`config.mk`:
```
export PLATFORM = ihp-sg13g2
export DESIGN_NAME = msg_recorder
export DESIGN_NICKNAME = d
export VERILOG_FILES = /design/src/rtl/msg_recorder.sv
export SDC_FILE = /design/constraint.sdc
export NUM_CORES = 2
export LEC_CHECK = 0
export ABC_CLOCK_PERIOD_IN_PS = 6100
export BUFFER_PORTS_ARGS = -buffer_cell sg13g2_buf_2
export CAP_MARGIN = 25
export CORE_ASPECT_RATIO = 0.9
export CORE_MARGIN = 20
export CORE_UTILIZATION = 68
export DETAILED_ROUTE_END_ITERATION = 7
export GPL_TIMING_DRIVEN = 0
export PLACE_DENSITY = 0.9
export SLEW_MARGIN = 10
export SYNTH_ARGS = -nofsm -noshare
export SYNTH_HDL_FRONTEND = slang
export SYNTH_SLANG_ARGS = --single-unit
```
`constraint.sdc`:
```
create_clock -name sysclk -period 6.1 [get_ports sysclk]
set_input_delay 0.61 -clock sysclk [delete_from_list [all_inputs] [get_ports sysclk]]
set_output_delay 0.61 -clock sysclk [all_outputs]
set_load 0.01 [all_outputs]
```
`src/rtl/msg_recorder.sv`:
```
// Serial message recorder: buffers received UART characters and replays them.
// Define MSG_RECORDER_ECHO_EN to also echo each accepted character at once.

module msg_recorder #(
    parameter int DATA_W       = 8,
    parameter int DEPTH_LOG2   = 8,
    parameter int CLKS_PER_BIT = 5208
) (
    input  logic                  sysclk,
    input  logic                  reset,
    input  logic                  active,
    input  logic                  serial_in,
    input  logic                  btn_play,
    input  logic                  btn_clear,
    output logic                  serial_out,
    output logic                  busy,
    output logic [DEPTH_LOG2:0]   count,
    output logic                  overflow,
    output logic                  frame_err
);

    localparam int DEPTH = 1 << DEPTH_LOG2;
    localparam int CW = $clog2(CLKS_PER_BIT);
    localparam int BW = (DATA_W > 1) ? $clog2(DATA_W) : 1;
    localparam int IW = DEPTH_LOG2 + 1;
    localparam logic [CW-1:0] BAUD_LAST = CW'(CLKS_PER_BIT - 1);
    localparam logic [CW-1:0] BAUD_MID  = CW'(CLKS_PER_BIT / 2);
    localparam logic [BW-1:0] BIT_LAST  = BW'(DATA_W - 1);
    localparam logic [IW-1:0] FULL      = IW'(DEPTH);

    typedef enum logic [1:0] {
        R_IDLE, R_START, R_DATA, R_STOP
    } rx_state_t;

    typedef enum logic [2:0] {
        T_IDLE, T_LOAD, T_START, T_DATA, T_STOP
    } tx_state_t;

    logic rx_m, rx_s, rx_prev, play_q, clr_q;
    logic rx_fall, play_edge, clr_edge;

    rx_state_t         r_st, r_nx;
    logic [CW-1:0]     r_cnt, r_cnt_nx;
    logic [BW-1:0]     r_bit, r_bit_nx;
    logic [DATA_W-1:0] r_sh, r_sh_nx;
    logic              wr_pend, wr_pend_nx;
    logic              stop_q, stop_nx;

    tx_state_t         t_st, t_nx;
    logic [CW-1:0]     t_cnt, t_cnt_nx;
    logic [BW-1:0]     t_bit, t_bit_nx;
    logic [DATA_W-1:0] t_sh, t_sh_nx;
    logic [IW-1:0]     rd_idx, rd_idx_nx, rd_next;
    logic              busy_nx, so_nx;

    logic              clr_go, play_go, echo_go, wr_ok;
    logic [DATA_W-1:0] mem [DEPTH];

    always_ff @(posedge sysclk or negedge reset) begin
        if (!reset) begin
            rx_m    <= 1'b1;
            rx_s    <= 1'b1;
            rx_prev <= 1'b1;
            play_q  <= 1'b0;
            clr_q   <= 1'b0;
        end else begin
            rx_m    <= serial_in;
            rx_s    <= rx_m;
            rx_prev <= rx_s;
            play_q  <= btn_play;
            clr_q   <= btn_clear;
        end
    end

    assign rx_fall   = rx_prev & ~rx_s;
    assign play_edge = btn_play & ~play_q;
    assign clr_edge  = btn_clear & ~clr_q;

    assign clr_go  = clr_edge && active && !busy;
    assign wr_ok   = wr_pend && active && !clr_go
                     && stop_q && (count != FULL);
    assign play_go = play_edge && !clr_edge && active && !busy
                     && (count != '0) && (r_st == R_IDLE)
                     && (t_st == T_IDLE);
`ifdef MSG_RECORDER_ECHO_EN
    assign echo_go = wr_ok && (t_st == T_IDLE) && !play_go;
`else
    assign echo_go = 1'b0;
`endif

    always_comb begin
        r_nx       = r_st;
        r_cnt_nx   = r_cnt;
        r_bit_nx   = r_bit;
        r_sh_nx    = r_sh;
        wr_pend_nx = 1'b0;
        stop_nx    = stop_q;
        if (!active) begin
            r_nx     = R_IDLE;
            r_cnt_nx = '0;
        end else begin
            unique case (r_st)
                R_IDLE: begin
                    if (rx_fall && !busy) begin
                        r_nx     = R_START;
                        r_cnt_nx = '0;
                    end
                end
                R_START: begin
                    if (r_cnt == BAUD_MID) begin
                        r_cnt_nx = '0;
                        r_bit_nx = '0;
                        r_nx     = rx_s ? R_IDLE : R_DATA;
                    end else begin
                        r_cnt_nx = r_cnt + CW'(1);
                    end
                end
                R_DATA: begin
                    if (r_cnt == BAUD_LAST) begin
                        r_cnt_nx = '0;
                        r_sh_nx  = {rx_s, r_sh[DATA_W-1:1]};
                        if (r_bit == BIT_LAST)
                            r_nx = R_STOP;
                        else
                            r_bit_nx = r_bit + BW'(1);
                    end else begin
                        r_cnt_nx = r_cnt + CW'(1);
                    end
                end
                R_STOP: begin
                    if (r_cnt == BAUD_LAST) begin
                        r_cnt_nx   = '0;
                        wr_pend_nx = 1'b1;
                        stop_nx    = rx_s;
                        r_nx       = R_IDLE;
                    end else begin
                        r_cnt_nx = r_cnt + CW'(1);
                    end
                end
            endcase
        end
    end

    always_ff @(posedge sysclk or negedge reset) begin
        if (!reset) begin
            r_st    <= R_IDLE;
            r_cnt   <= '0;
            r_bit   <= '0;
            r_sh    <= '0;
            wr_pend <= 1'b0;
            stop_q  <= 1'b1;
        end else begin
            r_st    <= r_nx;
            r_cnt   <= r_cnt_nx;
            r_bit   <= r_bit_nx;
            r_sh    <= r_sh_nx;
            wr_pend <= wr_pend_nx;
            stop_q  <= stop_nx;
        end
    end

    always_ff @(posedge sysclk or negedge reset) begin
        if (!reset) begin
            count     <= '0;
            overflow  <= 1'b0;
            frame_err <= 1'b0;
        end else if (clr_go) begin
            count     <= '0;
            overflow  <= 1'b0;
            frame_err <= 1'b0;
        end else if (wr_pend && active) begin
            if (!stop_q)
                frame_err <= 1'b1;
            else if (count == FULL)
                overflow <= 1'b1;
            else
                count <= count + IW'(1);
        end
    end

    always_ff @(posedge sysclk) begin
        if (wr_ok)
            mem[count[DEPTH_LOG2-1:0]] <= r_sh;
    end

    assign rd_next = rd_idx + IW'(1);

    always_comb begin
        t_nx      = t_st;
        t_cnt_nx  = t_cnt;
        t_bit_nx  = t_bit;
        t_sh_nx   = t_sh;
        rd_idx_nx = rd_idx;
        busy_nx   = busy;
        if (!active) begin
            t_nx     = T_IDLE;
            t_cnt_nx = '0;
            busy_nx  = 1'b0;
        end else begin
            unique case (t_st)
                T_IDLE: begin
                    if (play_go) begin
                        t_nx      = T_LOAD;
                        busy_nx   = 1'b1;
                        rd_idx_nx = '0;
                    end else if (echo_go) begin
                        t_nx     = T_START;
                        t_sh_nx  = r_sh;
                        t_cnt_nx = '0;
                    end
                end
                T_LOAD: begin
                    t_sh_nx  = mem[rd_idx[DEPTH_LOG2-1:0]];
                    t_cnt_nx = '0;
                    t_nx     = T_START;
                end
                T_START: begin
                    if (t_cnt == BAUD_LAST) begin
                        t_cnt_nx = '0;
                        t_bit_nx = '0;
                        t_nx     = T_DATA;
                    end else begin
                        t_cnt_nx = t_cnt + CW'(1);
                    end
                end
                T_DATA: begin
                    if (t_cnt == BAUD_LAST) begin
                        t_cnt_nx = '0;
                        t_sh_nx  = t_sh >> 1;
                        if (t_bit == BIT_LAST)
                            t_nx = T_STOP;
                        else
                            t_bit_nx = t_bit + BW'(1);
                    end else begin
                        t_cnt_nx = t_cnt + CW'(1);
                    end
                end
                T_STOP: begin
                    if (t_cnt == BAUD_LAST) begin
                        t_cnt_nx = '0;
                        // chain the next character with no idle gap
                        if (busy && (rd_next < count)) begin
                            rd_idx_nx = rd_next;
                            t_sh_nx   = mem[rd_next[DEPTH_LOG2-1:0]];
                            t_nx      = T_START;
                        end else begin
                            t_nx    = T_IDLE;
                            busy_nx = 1'b0;
                        end
                    end else begin
                        t_cnt_nx = t_cnt + CW'(1);
                    end
                end
                default: t_nx = T_IDLE;
            endcase
        end
        so_nx = (t_nx == T_START) ? 1'b0
              : (t_nx == T_DATA)  ? t_sh_nx[0]
              : 1'b1;
    end

    always_ff @(posedge sysclk or negedge reset) begin
        if (!reset) begin
            t_st       <= T_IDLE;
            t_cnt      <= '0;
            t_bit      <= '0;
            t_sh       <= '0;
            rd_idx     <= '0;
            busy       <= 1'b0;
            serial_out <= 1'b1;
        end else begin
            t_st       <= t_nx;
            t_cnt      <= t_cnt_nx;
            t_bit      <= t_bit_nx;
            t_sh       <= t_sh_nx;
            rd_idx     <= rd_idx_nx;
            busy       <= busy_nx;
            serial_out <= so_nx;
        end
    end

endmodule

```
**Word-level counts from Yosys, hierarchy flattened**

Memory sizes are Yosys's and may differ from the RTL's.
Index checks and enable logic that the tools add are counted.
W data, S select, Z words.

- Flip-flop bits (word level): 82
- Latch bits: 0
- RAM bits: 2048
- Memory bits (read-only): 0
- Input bits: 6
- Output and inout port bits: 13
- Memories kept: 1

Memory list:

| name | words | width | read ports | clocked after memory_dff | write ports | RTL line | source |
|---|---|---|---|---|---|---|---|
| mem | 256 | 8 | 2 | 0 | 1 | 57 | `logic [DATA_W-1:0] mem [DEPTH];` |

- Add/subtract/negate cells: 6
- $mul: 0
- Divide/modulo/power cells: 0
- $lt $le $gt $ge: 1
- Eq/ne operators: 37
- Shifts and indexed selects: 0
- Multiplexer cells: 64
- Bitwise operators: 6
- Reduce and logical (&&, ||, !) cells: 40

Operators by type and width:

| kind | count |
|---|---|
| $mux W13 | 6 |
| $mux W9 | 7 |
| $pmux W13 S3 | 1 |
| $mux W3 | 12 |
| $add A13 B1 Y13 const B | 2 |
| $eq A13 B13 Y1 const B | 2 |
| $pmux W13 S2 | 1 |
| $reduce_and A5 Y1 | 5 |
| $mux W8 | 3 |
| $pmux W8 S3 | 1 |
| $ne A3 B3 Y1 const B | 7 |
| $ne A2 B2 Y1 const B | 10 |
| $mux W1 | 19 |
| $add A9 B1 Y9 const B | 2 |
| $pmux W9 S2 | 1 |
| $mux W2 | 8 |
| $pmux W3 S5 | 1 |
| $logic_and A1 B1 Y1 | 14 |
| $eq A13 B12 Y1 const B | 1 |
| $eq A3 B2 Y1 const B | 4 |
| $pmux W3 S2 | 2 |
| $reduce_and A3 Y1 | 4 |
| $reduce_bool A2 Y1 | 6 |
| $eq A3 B3 Y1 const B | 3 |
| other kinds (23) | 32 |

**Longest topological paths before layout**

- Word-level depth: 15
- Depth in mapped cells: 17
- Depth with buffers taken out: 9

**Worst setup path after synthesis**

No wires, ideal clock.

- Path kind: input to register
- Start: input active
- End: memory mem[176][0]
- Setup time: 0.122 ns
- Arrival time: 1.899 ns
- Setup slack: 4.078 ns
- Cell stages on the path: 14
- Path buffers: 6
- Cell sequence: buf_2 inv_2 nor3_1 and2_1 buf_2 nand2b_1 buf_2 nor3_2 nand3_1 buf_4 buf_8 nor2_1 buf_2 mux2_1

- Longest elaborated chain between the ends: 8
- Elaborated cells on any way between the ends: 9

Ends and longest elaborated chain:

| what | RTL line | source |
|---|---|---|
| start, declared | 11 | `input logic active,` |
| $logic_and A1 B1 Y1 (2 in series) | 79 | `assign clr_go = clr_edge && active && !busy;` |
| $logic_not A1 Y1 | 80 | `assign wr_ok = wr_pend && active && !clr_go` |
| $logic_and A1 B1 Y1 (*) | 80 |  |
| $logic_and A1 B1 Y1 (*) (2 in series) | 81 | `&& stop_q && (count != FULL);` |
| $mux W1 (*) | 182 | `if (wr_ok)` |
| $mux W1 (not written as such) (*) | 183 | `mem[count[DEPTH_LOG2-1:0]] <= r_sh;` |
| end, declared | 57 |  |

Every way passes the cells marked *; elsewhere a longest branch is shown, timed or not.

**Worst setup path after layout**

- Start: register rd_idx[1]
- End: register t_sh[5]

- Longest elaborated chain between the ends: 5
- Elaborated cells on any way between the ends: 9

Ends and longest elaborated chain:

| what | RTL line | source |
|---|---|---|
| start, declared | 53 | `logic [IW-1:0] rd_idx, rd_idx_nx, rd_next;` |
| start signal, assigned | 276 | `rd_idx <= rd_idx_nx;` |
| $add A9 B1 Y9 | 186 | `assign rd_next = rd_idx + IW'(1);` |
| $mem_v2 Z256 W8 / $lt A9 B9 Y1 (equally long branches) | n/a |  |
| $mux W8 / $logic_and A1 B1 Y1 (equally long branches) | 242 | `if (busy && (rd_next < count)) begin` |
| $mux W8 / $ne A2 B2 Y1 (equally long branches) | n/a |  |
| $pmux W8 S3 / $reduce_and A5 Y1 (equally long branches) | n/a |  |
| end signal, assigned | 275 | `t_sh <= t_sh_nx;` |
| end, declared | 52 | `logic [DATA_W-1:0] t_sh, t_sh_nx;` |

Several ways; a longest one is shown, not always the timed one. The select of a mux whose other input is x is not followed.
A chain may end at the register's enable or synchronous reset.

==> reports/qor.csv <==
metric,value,unit
status,"complete, but fails checks",
violations,"design-rule violations, max-fanout violations, negative setup slack",
drive_gt1_share,10.3,%
startpoint_type,flip-flop,
cts_tree,built,
numClockSinks,2130,
vias,116054,
drv_fanout,6,
ios,19,
dp.final_hpwl,793000,um
area_growth,18.8,%
hold-path-cell-count,1,
synth_area,214000,um2
start_util,68.8,%
path_class,flip-flop to flip-flop,
io_buffers,17,
ys_seq_area_share,48.9,%
routed_via_density,9.59,
drt_pre_antenna_iters,8,
drtIter0Drc,24844,
synth_seq_cells,2130,
metal3_length,365000,um
drc,1131,
ys_warn_count,1,
rsz0062_at_grt,false,
ys.flop_type,dfrbpq_1,
power.density,152,nW/um2
fin_ws,-0.823,ns
insertion_delay,0.54,ns
clkPwrFrac,36.2,%
drv_slew,0,
synthCells,8826,
p_seq_share,49.3,%
finalSetupViolCount,9,
cap_violations,0,
avgSynthCellArea,24.2,um2
path_clk_slew,0.03,ns
coreArea,310000,um2
hold-worst-slack,0.191,ns
r2r-end,t_sh[5],
avgRoutedWirePerCell,85.6,um
drt-total-wl,1040000,um
grt_pass1_wl,1280000,um
p_sw_share,22.8,%
r2r_cells,23,
r2r_start,rd_idx[1],
r2r_slack,-0.82,ns
slew_headroom,49.2,%
cts-root-buf,buf_16,
die_x,631,um
min_from,btn_clear,
final.setup_skew,0.0496,ns
period_share,113,%
wirelength_metal2,296000,um
final.min_clock_period,6.92,ns
hold_end,clr_q,
yosysUniqueCellTypes,39,
arrival,7.31,ns
path_max_fanout,8,
fillerInstances,9468,
leakage,5680,nW
antenna_found_initial,10,
critPathRequiredTime,6.49,ns
cts.path.max_buffers,4,
gp_congestion,0.856,
dieHeight,572,um
metal4_length,243000,um
grt_pass1_vias,98118,
num_rows,139,
p_int,0.0297,W
max_clock_freq,144,MHz
p_comb_share,14.5,%
well_tap_count,0,
tightest_slew,1.27,ns
hold_viol,0,
dieArea,361000,um2
grt_max_degree,17,
grt_util_all_layers,35.3,%
hp-class,input port to flip-flop,
end_kind,flip-flop,
nNetsFinal,12057,
max-vdd-ir-drop,7.12,mV
p_sw,0.00876,W
cts_htree_levels,6,
cts_buffers,348,
overflow,0,
finalPower,0.0385,W
antenna_left,0,
-- power by group through the flow --
stage | registers, W | logic (W) | clock network [W]
6_report | 0.0190 | 0.00559 | 0.0139
5_1_grt | 0.0190 | 0.00487 | 0.0140
4_1_cts | 0.0190 | 0.00479 | 0.0135
3_5_place_dp | 0.0191 | 0.00477 | 0
3_3_place_gp | 0.0191 | 0.00417 | 0
2_1_floorplan | 0.0191 | 0.00215 | 0
-- synth_stat cells (99+ instances only) --
cell | instances | area share [%]
mux4_1 | 833 | 15
o21ai_1 | 255 | 1.1
and2_1 | 99 | 0.42
a221oi_1 | 128 | 0.87
dfrbpq_1 | 2130 | 49
a22oi_1 | 176 | 0.89
nand2_1 | 281 | 0.96
nand3_1 | 115 | 0.49
a21oi_1 | 197 | 0.84
nand2b_1 | 100 | 0.42
mux2_1 | 2500 | 21
nor2_1 | 460 | 1.6
buf_2 | 417 | 1.8
buf_4 | 257 | 1.7
buf_1 | 387 | 1.3
-- per-layer routing --
metal   up-vias  part of all wire, %  track usage [%]
Metal5        -                   13             11.4
Metal1    39784                    -                -
Metal2    52199                   29             56.8
Metal3    15748                   35             49.9
Metal4     8323                   23             24.8
-- worst max-delay path by stage --
stage / from / endpoint / slack (ns) / cells after the start
global route: rd_idx[1] / t_sh[6] / 0.08 / 22
finish: rd_idx[1] / t_sh[5] / -0.82 / 23
CTS: rd_idx[2] / t_sh[3] / 0.009 / 20
global placement: rd_idx[0] / t_sh[3] / 2.59 / 13
floorplan: active / mem[176][0] / 4.08 / 14
detailed placement: rd_idx[2] / t_sh[3] / -0.58 / 20
-- area by class of cell --
| class | count | area (um2) | area share, % |
|---|---|---|---|
| inverter | 84 | 468 | 0.185 |
| multi-input combinational | 5503 | 97300 | 38.4 |
| antenna | 18 | 98.0 | 0.0386 |
| sequential | 2130 | 104000 | 41.1 |
| timing repair buffer | 828 | 7760 | 3.06 |
| clock buffer | 382 | 17300 | 6.83 |
| buffer | 1108 | 11500 | 4.52 |
| tie | 2048 | 14900 | 5.86 |
-- placed cells by master, fill, tap and decap left out, types with 32 or more instances in the layout --
master       n
buf_1     1088
and2_1      99
a21o_1      47
nand2b_1   100
inv_1       78
nor2_1     460
a22oi_1    176
mux4_1     833
buf_16     383
a21oi_1    197
dfrbpq_1  2130
nand3_1    115
buf_8      151
o21ai_1    255
nor2b_1     32
or2_1       43
nor3_1      48
tiehi     2048
nand2_1    281
buf_2      439
nand4_1     61
mux2_1    2500
buf_4      257
a221oi_1   128
-- sequential cells by signal, indices dropped and copies added (netlist names), 2 cells and up --
signal and count:
r_st 2, r_sh 8, t_bit 3, rd_idx 9
mem 2048, t_sh 8, t_st 3, t_cnt 13
r_cnt 13, count 9, r_bit 3
-- worst max-delay path, stage by stage (launching register included) --
cell and delay, ns:
dfrbpq_1 0.17, buf_4 0.10, buf_8 0.07, buf_1 0.21, buf_8 0.14, buf_1 0.22
buf_4 0.19, buf_1 0.56, buf_8 0.26, buf_1 0.60, buf_4 0.35, buf_1 0.79
buf_8 0.28, buf_1 0.13, buf_8 0.15, buf_4 0.21, buf_1 0.63, mux4_1 0.23
o21ai_1 0.07, a22oi_1 0.27, nand4_1 0.63, nand4_1 0.14, nor2_1 0.06, a22oi_1 0.06
-- timing repair --
action                                  CTS  global route
endpoints found under the setup margin    6             2
setup buffers                             0             0
gates resized for setup                   3             2
hold buffers                              0             0
-- metrics by stage --
step	cells	setup WS [ns]	cell area [um2]	TNS (ns)	utilization, %
global placement	10890	2.59	229000	0	73.7
CTS	12080	0.00863	253000	0	81.7
detailed placement	11698	-0.583	236000	-1.75	76.1
finish	12101	-0.823	254000	-4.80	81.8
global route	12092	0.0754	254000	0	81.7
floorplan	10873	4.08	228000	0	-
-- kinds of logic (layout without fill, tap and decap cells) --
| kind of cell | count (synthesis) | count (layout) | synth area share, % |
|---|---|---|---|
| buffers and inverters | 1192 | 2402 | 5.58 |
| XOR/XNOR | 39 | 39 | 0.265 |
| flip-flops | 2130 | 2130 | 48.9 |
| other | 1 | 2066 | 0.00340 |
| AND/OR/NAND/NOR | 1326 | 1326 | 5.20 |
| AO/OA/AOI/OAI | 804 | 804 | 3.97 |
| multiplexers | 3334 | 3334 | 36.1 |
Power figures use the tool's default switching activity.
